--- config.mk ---
export PLATFORM = asap7
export DESIGN_NAME = regfile_host_arbiter
export DESIGN_NICKNAME = d
export VERILOG_FILES = /design/src/rtl/regfile_host_arbiter.sv
export SDC_FILE = /design/constraint.sdc
export NUM_CORES = 1
export LEC_CHECK = 0
export BUFFER_PORTS_ARGS = -buffer_cell BUFx2_ASAP7_75t_R
export CAP_MARGIN = 10
export CORE_ASPECT_RATIO = 0.75
export CORE_MARGIN = 0.5
export CORE_UTILIZATION = 30
export CORNER = WC
export CTS_BUF_LIST = BUFx4_ASAP7_75t_R BUFx8_ASAP7_75t_R
export DETAILED_ROUTE_END_ITERATION = 12
export MAX_ROUTING_LAYER = M5
export PLACE_DENSITY_LB_ADDON = 0.08
export SYNTH_ARGS = -nofsm -noshare
export SYNTH_HDL_FRONTEND = slang
export SYNTH_SLANG_ARGS = --single-unit
--- constraint.sdc ---
# times in ps, capacitances in fF
create_clock -name clock -period 560 [get_ports clock]
set_input_delay 140 -clock clock [delete_from_list [all_inputs] [get_ports clock]]
set_output_delay 140 -clock clock [all_outputs]
set_load 10 [all_outputs]
--- src/rtl/regfile_host_arbiter.sv ---
// Arbitrates the shared register file between the pipeline and a host/debug port.
// Pipeline traffic passes straight through. A single host read or write is slotted
// into a cycle where the relevant port is idle. After MAX_WAIT cycles without a free
// slot, pipe_hold is raised to force one.
module regfile_host_arbiter #(
  parameter int unsigned MAX_WAIT = 8  // 1..255
) (
  input  logic        clock,
  input  logic        reset,
  input  logic [5:0]  pipe_read_address_1,
  input  logic [5:0]  pipe_read_address_2,
  input  logic        pipe_read_valid,
  input  logic [5:0]  pipe_write_address,
  input  logic [31:0] pipe_write_value,
  input  logic        pipe_write_enable,
  output logic        pipe_hold,
  output logic [5:0]  rf_read_address_1,
  output logic [5:0]  rf_read_address_2,
  input  logic [31:0] rf_read_value_2,
  output logic [5:0]  rf_write_address,
  output logic [31:0] rf_write_value,
  output logic        rf_write_enable,
  input  logic        host_req,
  input  logic        host_we,
  input  logic [5:0]  host_addr,
  input  logic [31:0] host_wdata,
  output logic        host_ack,
  output logic [31:0] host_rdata
);

  typedef enum logic [1:0] {StIdle, StWait, StHold, StAck} state_e;

  localparam logic [7:0] WaitLast = 8'(MAX_WAIT - 1);

  state_e      state_q, state_d;
  logic [7:0]  wait_cnt_q, wait_cnt_d;
  logic        req_we_q, req_we_d;
  logic [5:0]  req_addr_q, req_addr_d;
  logic [31:0] req_wdata_q, req_wdata_d;
  logic [31:0] host_rdata_q, host_rdata_d;

  logic slot_state;
  logic read_free;
  logic write_free;
  logic grant_rd;
  logic grant_wr;

  // Grant decode: a host access only happens while a request is pending and its port is idle.
  // In HOLD the decode stage is frozen, so the read port is free regardless of pipe_read_valid.
  always_comb begin
    slot_state = (state_q == StWait) || (state_q == StHold);
    read_free  = !pipe_read_valid || (state_q == StHold);
    write_free = !pipe_write_enable;
    grant_rd   = slot_state && !req_we_q && read_free;
    grant_wr   = slot_state && req_we_q && write_free;
  end

  // Register file port muxing; pipeline signals pass through unless the host owns the slot.
  always_comb begin
    rf_read_address_1 = pipe_read_address_1;
    rf_read_address_2 = pipe_read_address_2;
    rf_write_address  = pipe_write_address;
    rf_write_value    = pipe_write_value;
    rf_write_enable   = pipe_write_enable;
    if (grant_rd) begin
      rf_read_address_2 = req_addr_q;
    end
    if (grant_wr) begin
      rf_write_address = req_addr_q;
      rf_write_value   = req_wdata_q;
      rf_write_enable  = 1'b1;
    end
  end

  // Next-state logic for the request FSM, wait counter, latched request and read result.
  always_comb begin
    state_d      = state_q;
    wait_cnt_d   = wait_cnt_q;
    req_we_d     = req_we_q;
    req_addr_d   = req_addr_q;
    req_wdata_d  = req_wdata_q;
    host_rdata_d = host_rdata_q;

    if (grant_rd) begin
      host_rdata_d = rf_read_value_2;
    end

    unique case (state_q)
      StIdle: begin
        if (host_req) begin
          req_we_d    = host_we;
          req_addr_d  = host_addr;
          req_wdata_d = host_wdata;
          wait_cnt_d  = 8'd0;
          state_d     = StWait;
        end
      end
      StWait: begin
        if (grant_rd || grant_wr) begin
          state_d = StAck;
        end else if (wait_cnt_q == WaitLast) begin
          state_d = StHold;
        end else begin
          wait_cnt_d = wait_cnt_q + 8'd1;
        end
      end
      StHold: begin
        if (grant_rd || grant_wr) begin
          state_d = StAck;
        end
      end
      StAck: begin
        // host_req is deliberately ignored here; a still-high request restarts from IDLE.
        state_d = StIdle;
      end
      default: state_d = StIdle;
    endcase
  end

  // State registers.
  always_ff @(posedge clock or negedge reset) begin
    if (!reset) begin
      state_q      <= StIdle;
      wait_cnt_q   <= 8'd0;
      req_we_q     <= 1'b0;
      req_addr_q   <= 6'd0;
      req_wdata_q  <= 32'd0;
      host_rdata_q <= 32'd0;
    end else begin
      state_q      <= state_d;
      wait_cnt_q   <= wait_cnt_d;
      req_we_q     <= req_we_d;
      req_addr_q   <= req_addr_d;
      req_wdata_q  <= req_wdata_d;
      host_rdata_q <= host_rdata_d;
    end
  end

  assign host_ack   = (state_q == StAck);
  assign pipe_hold  = (state_q == StHold);
  assign host_rdata = host_rdata_q;

endmodule

* Word level (Yosys, flattened, before mapping)
Index checks and enable logic that the tools add are counted.
Operators by class: add/sub/neg operators 1, eq/ne operators 9, mux-type cells 13, reductions and logical operators 15
Operators by type and width (number):
- 2-to-1 mux 32 bit | 1
- 2-to-1 mux 8 bit | 3
- case mux 8 bit (2 select lines) | 1
- 2-to-1 mux 6 bit | 2
- adder 8 x 1 -> 8 bit, second input constant | 1
- == test 8 x 3 -> 1 bit, second input constant | 1
- 2-to-1 mux 2 bit | 4
- case mux 2 bit (4 select lines) | 1
- inequality test 2 bit, second input constant | 3
- == test 2 bit, second input constant | 2
- logical AND 1 bit | 4
- AND reduction 4 bit | 1
- zero test 1 bit | 3
- logical OR 1 bit | 3
- inequality test 3 x 1 -> 1 bit, second input constant | 1
- AND reduction 3 bit | 1
- == test 2 x 1 -> 1 bit, second input constant | 1
- zero test 2 bit | 1
- inequality test 2 x 1 -> 1 bit, second input constant | 1
- AND reduction 2 bit | 1
- nonzero test 2 bit | 1
- 2-to-1 mux 1 bit | 1
Word-level totals: bits in registers 81, bits of input ports 126, output and inout bits 85, logic and storage cells 44

* Logic depth before layout (Yosys ltp)
Gate-level depths: netlist of the first run.
depth in word-level cells 7, mapped depth 7, gate-level depth less buffers 5

* Worst setup path after synthesis of the first run
Ideal clock, no wire load.
kind reg2out, from reg state_q[0], to out rf_write_address[3], arrival 411.9 ps, data required time 420.0 ps, setup slack 8.1 ps, cell stages (with the launch flop) 7, buffers on the path 3, path through DFFASRHQNx1 BUFx12f XNOR2x1 OR3x2 BUFx3 BUFx3 AO21x1
Between the ends: longest elaborated chain between the ends 5, elaborated cells on any way between the ends 6, those cells by class eq/ne: 2; mux: 1; reduce/logical: 3
Ends and longest elaborated chain:
- start, declared | RTL line 35 | state_e state_q, state_d;
- start signal, assigned | RTL line 123 | state_q <= StIdle;
- start signal, assigned | RTL line 130 | state_q <= state_d;
- == test 2 x 1 -> 1 bit / == test 2 bit (equally long branches) | RTL line 51 | slot_state = (state_q == StWait) || (state_q == StHold);
- logical OR 1 bit * | RTL line 51
- logical AND 1 bit * (2 in a row) | RTL line 55 | grant_wr = slot_state && req_we_q && write_free;
- 2-to-1 mux 6 bit * | RTL line 68 | if (grant_wr) begin
- end, declared | RTL line 20 | output logic [5:0] rf_write_address,
Every way passes the cells marked *; elsewhere a longest branch is shown, timed or not.

* Worst setup path after layout of the first run
from reg state_q[0], to out rf_write_address[4]
Same word-level chain as after synthesis.

==> results of run 1 <==
[report_power, final]
| group | internal (mW) | switching (mW) | leakage [nW] |
|---|---|---|---|
| combinational | 0.231 | 0.364 | 713 |
| sequential | 0.221 | 0.0460 | 186 |
| clock | 0.0299 | 0.0549 | 27.9 |
[routing by layer]
metal | global-route usage, % | part of all wire (%) | vias to the layer above
M7 | - | 0 | -
M5 | 3.67 | 7.1 | 0
M6 | - | 0 | 0
M3 | 12.9 | 41 | 293
M1 | - | - | 1890
M4 | 3.64 | 9.3 | 143
M2 | 17.7 | 42 | 2536
[state kept, by name, summed over array words and instances, names as in the netlist]
register / cells
host_rdata: 32
req_wdata_q: 32
wait_cnt_q: 8
req_addr_q: 6
state_q: 2
req_we_q: 1
[cell families (layout without fill, tap and decap cells)]
group	count (synthesis)	after routing	synth area share [%]
flops	81	81	50.0
compound gates	135	135	20.4
other cells	1	81	0.0713
xor+xnor	1	1	0.285
simple gates	145	146	21.1
buf+inv	78	282	8.15
[cell usage after synthesis (all sizes together) (3+ instances only)]
cell	count	area, sq um
AND2	34	3.03
AND3	4	0.350
AO21	117	10.4
AOI21	3	0.350
BUF	34	3.02
DFFASRHQN	81	30.7
INV	44	1.98
NOR2	88	7.70
OA21	6	0.612
OAI21	5	0.583
OR2	3	0.262
OR3	8	0.729
OR4	3	0.306
[placed cells by master (no fill, tap or decap), types with 2 or more instances in the layout]
master / Yosys / final
AO22x2: 2 / 2
OAI21x1: 5 / 5
OR2x2: 3 / 3
BUFx4: 0 / 10
TIEHIx1: 1 / 81
AO21x2: 10 / 10
DFFASRHQNx1: 81 / 81
NOR2x2: 0 / 9
OR3x1: 6 / 6
BUFx6f: 3 / 54
INVx1: 43 / 42
NAND2x1: 2 / 2
NOR2x1: 88 / 79
AND2x2: 33 / 33
OR3x2: 2 / 3
AND3x1: 4 / 3
AND5x1: 2 / 2
OA21x2: 6 / 6
BUFx3: 6 / 6
AO21x1: 107 / 107
OR4x1: 3 / 3
INVx5: 1 / 4
BUFx2: 23 / 159
AOI21x1: 3 / 3
[final timing paths]
path,start,end,slack (ps),depth (start not counted)
worst max-delay path,state_q[0]$_DFFE_PN0P_,rf_write_address[4],-60,6
worst min-delay path,host_wdata[6],req_wdata_q[6]$_DFFE_PN0P_,66,2
worst max register to register,state_q[0]$_DFFE_PN0P_,wait_cnt_q[1]$_DFFE_PN0P_,86,7
worst min register to register,wait_cnt_q[7]$_DFFE_PN0P_,wait_cnt_q[7]$_DFFE_PN0P_,93,1
max in group asynchronous,reset,host_rdata[10]$_DFFE_PN0P_,331,2
min in group asynchronous,reset,host_rdata[21]$_DFFE_PN0P_,74,1
[worst max-delay path, delay by kind of cell, from the launching register on]
kind	cells	cell delay [ps]
xor+xnor	1	49
simple gates	2	103
flops	1	116
buf+inv	2	78
compound gates	1	32
[what timing repair did]
item,CTS,global route
gates cloned,2,6
setup buffers,4,0
endpoints found under the setup margin,44,44
gates resized for setup,152,14
pin swaps,3,4
hold buffers,0,0
[stage by stage]
| step | hold slack [ps] | setup TNS [ps] | instances |
|---|---|---|---|
| finish | 66.1 | -2332 | 816 |
| floorplan | 86.5 | 0 | 521 |
| global placement | 94.1 | 0 | 788 |
| global route | 56.1 | -3197 | 816 |
| CTS | 62.0 | -2452 | 810 |
| detailed placement | 92.4 | 0 | 788 |
[area by class of cell]
cell class                 count  area, sq um
inverter                      44         2.01
clock buffer                   9        0.919
timing repair buffer         222         20.5
clock inverter                 7         1.18
tie                           81         3.54
tap                           90         2.62
fill                        1111          112
multi-input combinational    282         26.3
sequential                    81         30.7
==> impl_metrics.csv, run 1 <==
group,metric,value,unit
power_and_ir_drop,cellPowerDensity,10800,nW/um^2
placement,io_buffers,198,
synthesis,async_flop_share,100,%
timing,skew,6.92,ps
floorplanning,start_util,30.7,%
floorplanning,floorplan.die.height,13.4,um
floorplanning,die_area,234,sq um
power_and_ir_drop,power,0.948,mW
drt,wl_m3,610,um
layout,utilization,43.8,%
timing,max_freq,1.61,GHz
synthesis,netlist_instances,441,
timing,drv_slew,0,
synthesis,seq_area_frac_synth,50.0,%
layout,area_growth,42.9,%
setup_path,startpoint_type,"flip-flop",
clocking,clock_latency,97,ps
timing,hold_viol,0,
global_route,grt_max_degree,79,
placement,gp_congestion,0.576,
setup_path,worstPathMaxFanout,9,
drt,ant_nets,0,
clocking,cts.reportedPaths.clkPinSlew,44,ps
synthesis,ys.flop_type,"DFFASRHQNx1",
synthesis,yosysWarningCount,1,
min_path,hp-class,"in -> reg",
layout,antenna_cells,0,
clocking,cts_tree,"done",
layout,fin_nets,847,
power_and_ir_drop,p_leak,927,nW
drt,drc,0,
drt,wl_per_cell,1.82,um
global_route,grt.total_usage,9.85,%
drt,via_per_inst,5.96,
run,cap_violations,0,
floorplanning,dieWidth,17.5,um
drt,vias,4862,
power_and_ir_drop,ir_drop,0.00436,V
setup_path,worstSetupEndpointType,"output port",
floorplanning,io-pin-count,211,
layout,design_area,87.7,sq um
drt,m4_length,139,um
timing,rsz0062_at_grt,"yes",
clocking,cts_buffer_depth,2,
clocking,htree_levels,3,
drt,firstDrtPassIters,3,
setup_path,cp_slowest_cell,"DFFASRHQNx1",
timing,finalWorstSetupSlack,-60.3,ps
drt,drt_iter0_markers,92,
run_status,status,"complete, but fails checks",
drt,wl_m2,631,um
timing,finalSetupViolations,44,
placement,post-place-ws,12.6,ps
setup_path,crit_chain,"XNOR2x1 -> OR3x2 -> BUFx12f -> NOR2x1 -> AO21x1 -> BUFx6f",
drt,wl,1490,um
setup_path,crit_arrival,480,ps
timing,worstMarginPinSlew,205,ps
timing,fin_crit,620,ps
timing,slew_headroom,35.8,%
global_route,overflow,0,
placement,hpwl,1050,um
global_route,grt_pass1_wl,2250,um
synthesis,yosysUniqueCellTypes,29,
setup_path,slowest_delay,116,ps
placement,post_dp_cell_area,80.3,sq um
floorplanning,coreArea,200,sq um
synthesis,synth.ff_latch_count,81,
floorplanning,rows,45,
clocking,cts_made_buffers,9,
setup_path,crit_type,"reg -> out",
layout,layout-drive-gt1-share,42.6,%
clocking,clock-sinks,81,
synthesis,avgSynthCellArea,0.139,sq um
synthesis,syn_area,61.4,sq um
clocking,cts-root-buf,"BUFx4",
timing,finalCritPeriodShare,111,%
setup_path,worstPathRequired,420,ps
run_status,violations,"negative setup slack",
global_route,grt_pass1_vias,4776,
Power figures use the tool's default switching activity.
==> run 2: changes to the inputs <==
--- a/config.mk
+++ b/config.mk
@@ -6,13 +6,16 @@
 export NUM_CORES = 1
 export LEC_CHECK = 0
 export BUFFER_PORTS_ARGS = -buffer_cell BUFx2_ASAP7_75t_R
-export CAP_MARGIN = 10
+export CAP_MARGIN = 30
+export CELL_PAD_IN_SITES_DETAIL_PLACEMENT = 1
+export CELL_PAD_IN_SITES_GLOBAL_PLACEMENT = 2
 export CORE_ASPECT_RATIO = 0.75
 export CORE_MARGIN = 0.5
 export CORE_UTILIZATION = 30
 export CORNER = WC
 export CTS_BUF_LIST = BUFx4_ASAP7_75t_R BUFx8_ASAP7_75t_R
 export DETAILED_ROUTE_END_ITERATION = 12
+export GPL_ROUTABILITY_DRIVEN = 0
 export MAX_ROUTING_LAYER = M5
 export PLACE_DENSITY_LB_ADDON = 0.08
 export SYNTH_ARGS = -nofsm -noshare
==> impl_metrics.csv, run 2 (same netlist as run 1, synthesis figures left out) <==
group,metric,value,unit
timing,fin_crit,619,ps
setup_path,worstPathMaxFanout,28,
clocking,cts_tree,"done",
timing,setup_tns,-2210,ps
setup_path,worstSetupEndpointType,"output port",
placement,post-place-ws,19.7,ps
clocking,cts_buffer_depth,2,
clocking,cts-root-buf,"BUFx4",
setup_path,startpoint_type,"flip-flop",
run_status,status,"complete, but fails checks",
setup_path,crit_chain,"XNOR2x1 -> OR3x2 -> BUFx12f -> NOR2x1 -> AO21x1 -> BUFx6f",
drt,vias,4895,
setup_path,slowest_delay,116,ps
global_route,overflow,0,
power_and_ir_drop,p_leak,906,nW
setup_path,cp_slowest_cell,"DFFASRHQNx1",
timing,finalWorstSetupSlack,-59.4,ps
clocking,cts.reportedPaths.clkPinSlew,40,ps
timing,slew_headroom,43.1,%
timing,worstMarginPinSlew,182,ps
placement,post_dp_cell_area,80.5,sq um
placement,hpwl,1160,um
timing,hold_viol,0,
timing,skew,6.93,ps
global_route,grt_max_degree,48,
setup_path,r2r_slack,76,ps
setup_path,worstPathRequired,420,ps
drt,drt_iter0_markers,100,
min_path,hp-class,"in -> async",
setup_path,r2r_end,"wait_cnt_q[1]$_DFFE_PN0P_",
layout,utilization,43.4,%
floorplanning,rows,45,
timing,whs,64.7,ps
setup_path,crit_family,"flip-flops",
clocking,cts_hold_buf,0,
setup_path,crit_arrival,479,ps
layout,antenna_cells,0,
timing,max_freq,1.61,GHz
drt,wl,1540,um
clocking,htree_levels,3,
timing,drv_slew,0,
drt,ant_nets,0,
global_route,grt_pass1_wl,2440,um
floorplanning,io-pin-count,211,
layout,design_area,86.8,sq um
floorplanning,dieWidth,17.5,um
layout,mostFrequentLayoutCells,"BUFx2 (164), AO21x1 (107), NOR2x1 (85), DFFASRHQNx1 (81), TIEHIx1 (81)",
clocking,clock-sinks,81,
power_and_ir_drop,cellPowerDensity,10700,nW/um^2
power_and_ir_drop,ir_drop,0.00414,V
timing,finalSetupViolations,44,
layout,final_common_cell,"BUFx2",
layout,n_fill_cell,1331,
drt,firstDrtPassIters,4,
floorplanning,start_util,30.7,%
setup_path,crit_type,"reg -> out",
setup_path,cp_num_buf_inv,2,
layout,fin_nets,844,
run_status,violations,"negative setup slack",
timing,finalCritPeriodShare,111,%
global_route,grt_pass1_vias,5051,
drt,wl_per_cell,1.89,um
drt,via_per_inst,6.02,
placement,io_buffers,198,
drt,drc,0,
floorplanning,floorplan.die.height,13.4,um
floorplanning,coreArea,200,sq um
setup_path,ff2ff_path_depth,7,
timing,rsz0062_at_grt,"yes",
layout,layout-drive-gt1-share,41.5,%
run,cap_violations,0,
clocking,clock_latency,95,ps
layout,area_growth,41.4,%
clocking,cts_made_buffers,9,
global_route,grt.total_usage,10.6,%
floorplanning,die_area,234,sq um
setup_path,regToRegStartpoint,"state_q[0]$_DFFE_PN0P_",
==> run 2: changes by cell type in the layout (fill, tap and decap cells not counted), sizes merged <==
cell	before	now
BUF	231	229
OR3	9	8
==> run 2: metrics by stage <==
step	cells	power, mW
6_report	813	0.933
5_1_grt	813	0.968
4_1_cts	813	0.938
3_5_place_dp	790	0.805
3_3_place_gp	790	0.803
2_1_floorplan	521	0.714
==> run 2: how the worst max path moves through the flow <==
stage | from | endpoint | slack [ps] | cells after the start
final | state_q[0]$_DFFE_PN0P_ | rf_write_value[6] | -59 | 6
after global routing | state_q[0]$_DFFE_PN0P_ | rf_write_value[6] | -80 | 6
after CTS | state_q[0]$_DFFE_PN0P_ | rf_write_value[21] | -59 | 6
after detailed placement | pipe_write_enable | rf_write_value[21] | 20 | 6
after global placement | pipe_write_enable | rf_write_value[21] | 20 | 6
after floorplan | state_q[0]$_DFFE_PN0P_ | rf_write_address[3] | 8 | 6
==> run 2: metal layers <==
metal,routed length (um),vias to the layer above,global-route usage [%]
M5,132,0,4.40
M2,647,2591,19.1
M7,0,-,-
M3,614,271,13.6
M4,142,151,3.66
M1,-,1882,-
M6,0,0,-
==> run 2: area by class of cell <==
type                    count  area [sq um]  area share, %
repair buffers            220          20.2           23.2
clock buffers               9         0.919           1.06
flip-flops and latches     81          30.7           35.4
inverters                  44          2.00           2.30
well taps                  90          2.62           3.02
multi-input cells         281          25.8           29.7
clock inverters             7          1.05           1.21
tie cells                  81          3.54           4.08
==> run 2: power breakdown <==
group / switching [mW] / internal (mW)
sequential: 0.0441 / 0.221
combinational: 0.362 / 0.226
clock: 0.0504 / 0.0281
total: 0.456 / 0.476
==> run 2: what timing repair did <==
| action | CTS | global route |
|---|---|---|
| pin swaps | 2 | 1 |
| setup buffers | 6 | 0 |
| gates resized for setup | 145 | 4 |
| cloned | 1 | 0 |
| endpoints found under the setup margin | 44 | 44 |
==> run 2: worst register-to-register path, stage by stage (launching register included) <==
cell	delay [ps]
DFFASRHQNx1	116
BUFx6f	44
BUFx2	38
NAND3x1	42
AND5x1	70
OR3x2	61
OR3x1	49
AND3x1	40
==> run 3: changes to the inputs <==
--- a/config.mk
+++ b/config.mk
@@ -6,7 +6,6 @@
 export NUM_CORES = 1
 export LEC_CHECK = 0
 export BUFFER_PORTS_ARGS = -buffer_cell BUFx2_ASAP7_75t_R
-export CAP_MARGIN = 30
 export CELL_PAD_IN_SITES_DETAIL_PLACEMENT = 1
 export CELL_PAD_IN_SITES_GLOBAL_PLACEMENT = 2
 export CORE_ASPECT_RATIO = 0.75
@@ -15,7 +14,6 @@
 export CORNER = WC
 export CTS_BUF_LIST = BUFx4_ASAP7_75t_R BUFx8_ASAP7_75t_R
 export DETAILED_ROUTE_END_ITERATION = 12
-export GPL_ROUTABILITY_DRIVEN = 0
 export MAX_ROUTING_LAYER = M5
 export PLACE_DENSITY_LB_ADDON = 0.08
 export SYNTH_ARGS = -nofsm -noshare
==> constraint.sdc (replaced) <==
# times in ps, capacitances in fF
create_clock -name clock -period 650 [get_ports clock]
set_input_delay 162.5 -clock clock [delete_from_list [all_inputs] [get_ports clock]]
set_output_delay 162.5 -clock clock [all_outputs]
set_load 10 [all_outputs]
==> impl_metrics.csv, run 3 (same netlist as run 1, synthesis figures left out) <==
group,metric,value,unit
setup_path,crit_arrival,489,ps
min_path,min_from,"host_wdata[5]",
setup_path,cp_slowest_cell,"DFFASRHQNx1",
setup_path,startpoint_type,"flip-flop",
drt,drc,0,
power_and_ir_drop,power,0.813,mW
power_and_ir_drop,cellPowerDensity,9380,nW/um^2
timing,finalSetupViolations,2,
setup_path,ff2ff_path_depth,8,
clocking,cts_made_buffers,9,
setup_path,worstSetupEndpointType,"output port",
layout,n_fill_cell,1348,
timing,setup_tns,-1.82,ps
timing,drv_slew,0,
layout,final_common_cell,"BUFx2",
power_and_ir_drop,p_switching,0.395,mW
clocking,cts_hold_buf,0,
timing,worstMarginPinSlew,237,ps
clocking,clock-sinks,81,
setup_path,slowest_delay,113,ps
layout,mostFrequentLayoutCells,"BUFx2 (170), AO21x1 (107), NOR2x1 (83), DFFASRHQNx1 (81), TIEHIx1 (81)",
timing,hold_viol,0,
floorplanning,io-pin-count,211,
timing,max_freq,1.53,GHz
global_route,grt_pass1_wl,2480,um
layout,regArea,30.7,sq um
floorplanning,start_util,30.7,%
timing,whs,91.9,ps
floorplanning,dieWidth,17.5,um
global_route,overflow,0,
setup_path,worstPathMaxFanout,7,
timing,finalCritPeriodShare,100,%
global_route,grt_pass1_vias,5035,
floorplanning,die_area,234,sq um
power_and_ir_drop,combPwrFrac,62.7,%
min_path,holdPathEnd,"req_wdata_q[5]$_DFFE_PN0P_",
drt,ant_nets,0,
power_and_ir_drop,cell_internal_pwr,0.417,mW
power_and_ir_drop,pwr-share-clk,8.9,%
clocking,cts.reportedPaths.clkPinSlew,40,ps
layout,area_growth,41.2,%
timing,fin_crit,651,ps
layout,layout.cells.non_filler,822,
layout,layout-drive-gt1-share,42.3,%
run_status,status,"complete, but fails checks",
timing,rsz0062_at_grt,"yes",
run_status,violations,"negative setup slack",
setup_path,regToRegStartpoint,"state_q[0]$_DFFE_PN0P_",
setup_path,r2r_end,"wait_cnt_q[5]$_DFFE_PN0P_",
clocking,cts_tree,"done",
clocking,clock_latency,94,ps
drt,wl,1620,um
placement,post_dp_cell_area,80.5,sq um
global_route,grt_max_degree,59,
global_route,grt.total_usage,10.9,%
power_and_ir_drop,pwr-share-seq,28.4,%
layout,design_area,86.7,sq um
clocking,cts_buffer_depth,2,
power_and_ir_drop,swShare,48.6,%
setup_path,crit_type,"reg -> out",
power_and_ir_drop,p_leak,905,nW
placement,io_buffers,198,
floorplanning,coreArea,200,sq um
layout,multiInputGateArea,26.0,sq um
clocking,htree_levels,3,
timing,skew,6.81,ps
run,cap_violations,0,
drt,wl_per_cell,1.97,um
min_path,hp-class,"in -> reg",
min_path,min_delay_path_depth,2,
setup_path,r2r_slack,167,ps
floorplanning,floorplan.die.height,13.4,um
placement,gp_congestion,0.580,
drt,drt_iter0_markers,102,
placement,hpwl,1170,um
clocking,cts-root-buf,"BUFx4",
floorplanning,rows,45,
drt,vias,4971,
setup_path,crit_chain,"XNOR2x1 -> OR3x2 -> BUFx4f -> NOR2x1 -> AO21x1 -> BUFx3",
drt,firstDrtPassIters,4,
power_and_ir_drop,ir_drop,0.00401,V
layout,fin_nets,853,
timing,finalWorstSetupSlack,-1.49,ps
drt,via_per_inst,6.05,
layout,antenna_cells,0,
placement,placed_cells,789,
setup_path,worstPathRequired,488,ps
timing,slew_headroom,25.8,%
-- run 3: cell types whose count changed in the layout (fill, tap and decap cells not counted), sizes merged --
cell	before	now
OR3	8	9
BUF	229	240
CKINVDC	2	0
INV	49	48
-- run 3: worst max-delay path, delay by kind of cell, from the launching register on --
family,cells,cell delay [ps]
simple gates,2,105
xor+xnor,1,53
compound gates,1,25
buf+inv,2,95
flops,1,113
-- run 3: what timing repair did --
action,in CTS,in global routing
pin swaps,3,4
endpoints found under the setup margin,42,44
cloned,5,0
setup buffers,5,7
resized for setup,92,36
-- run 3: worst max-delay path by stage --
stage                                start                  end  slack, ps  depth (start not counted)
floorplan           state_q[0]$_DFFE_PN0P_  rf_write_address[3]         76                          6
global placement         pipe_write_enable   rf_write_value[23]         36                          6
detailed placement       pipe_write_enable   rf_write_value[20]         32                          6
CTS                 state_q[1]$_DFFE_PN0P_   rf_write_value[31]         -8                          6
global route        state_q[0]$_DFFE_PN0P_   rf_write_value[11]        -20                          6
finish              state_q[0]$_DFFE_PN0P_   rf_write_value[11]         -1                          6
-- run 3: stage by stage --
stage               setup slack, ps  util (%)
global route                  -20.1      43.3
detailed placement             31.9      40.2
floorplan                      75.6         -
finish                        -1.49      43.3
global placement               35.6      40.2
CTS                           -8.16      42.5
-- run 3: power groups by stage --
| stage | logic (mW) | registers, mW | clock network [mW] |
|---|---|---|---|
| 6_report | 0.510 | 0.231 | 0.0724 |
| 5_1_grt | 0.528 | 0.235 | 0.0776 |
| 4_1_cts | 0.496 | 0.230 | 0.0742 |
| 3_5_place_dp | 0.463 | 0.232 | 0 |
| 3_3_place_gp | 0.460 | 0.233 | 0 |
| 2_1_floorplan | 0.389 | 0.226 | 0 |
-- run 3: cell type report --
cell class                      instances  area share [%]
Sequential cell                        81            35.4
Multi-Input combinational cell        282            30.0
Timing Repair Buffer                  228            23.2
Tie cell                               81            4.09
Tap cell                               90            3.03
Inverter                               44            2.30
Clock buffer                           12            1.58
Clock inverter                          4           0.370
-- run 3: routing by layer --
layer | GRT usage, % | vias to the layer above | wire, um
M4 | 3.76 | 144 | 158
M6 | - | 0 | 0
M3 | 14.4 | 277 | 669
M5 | 4.12 | 0 | 124
M7 | - | - | 0
M1 | - | 1902 | -
M2 | 19.5 | 2648 | 664
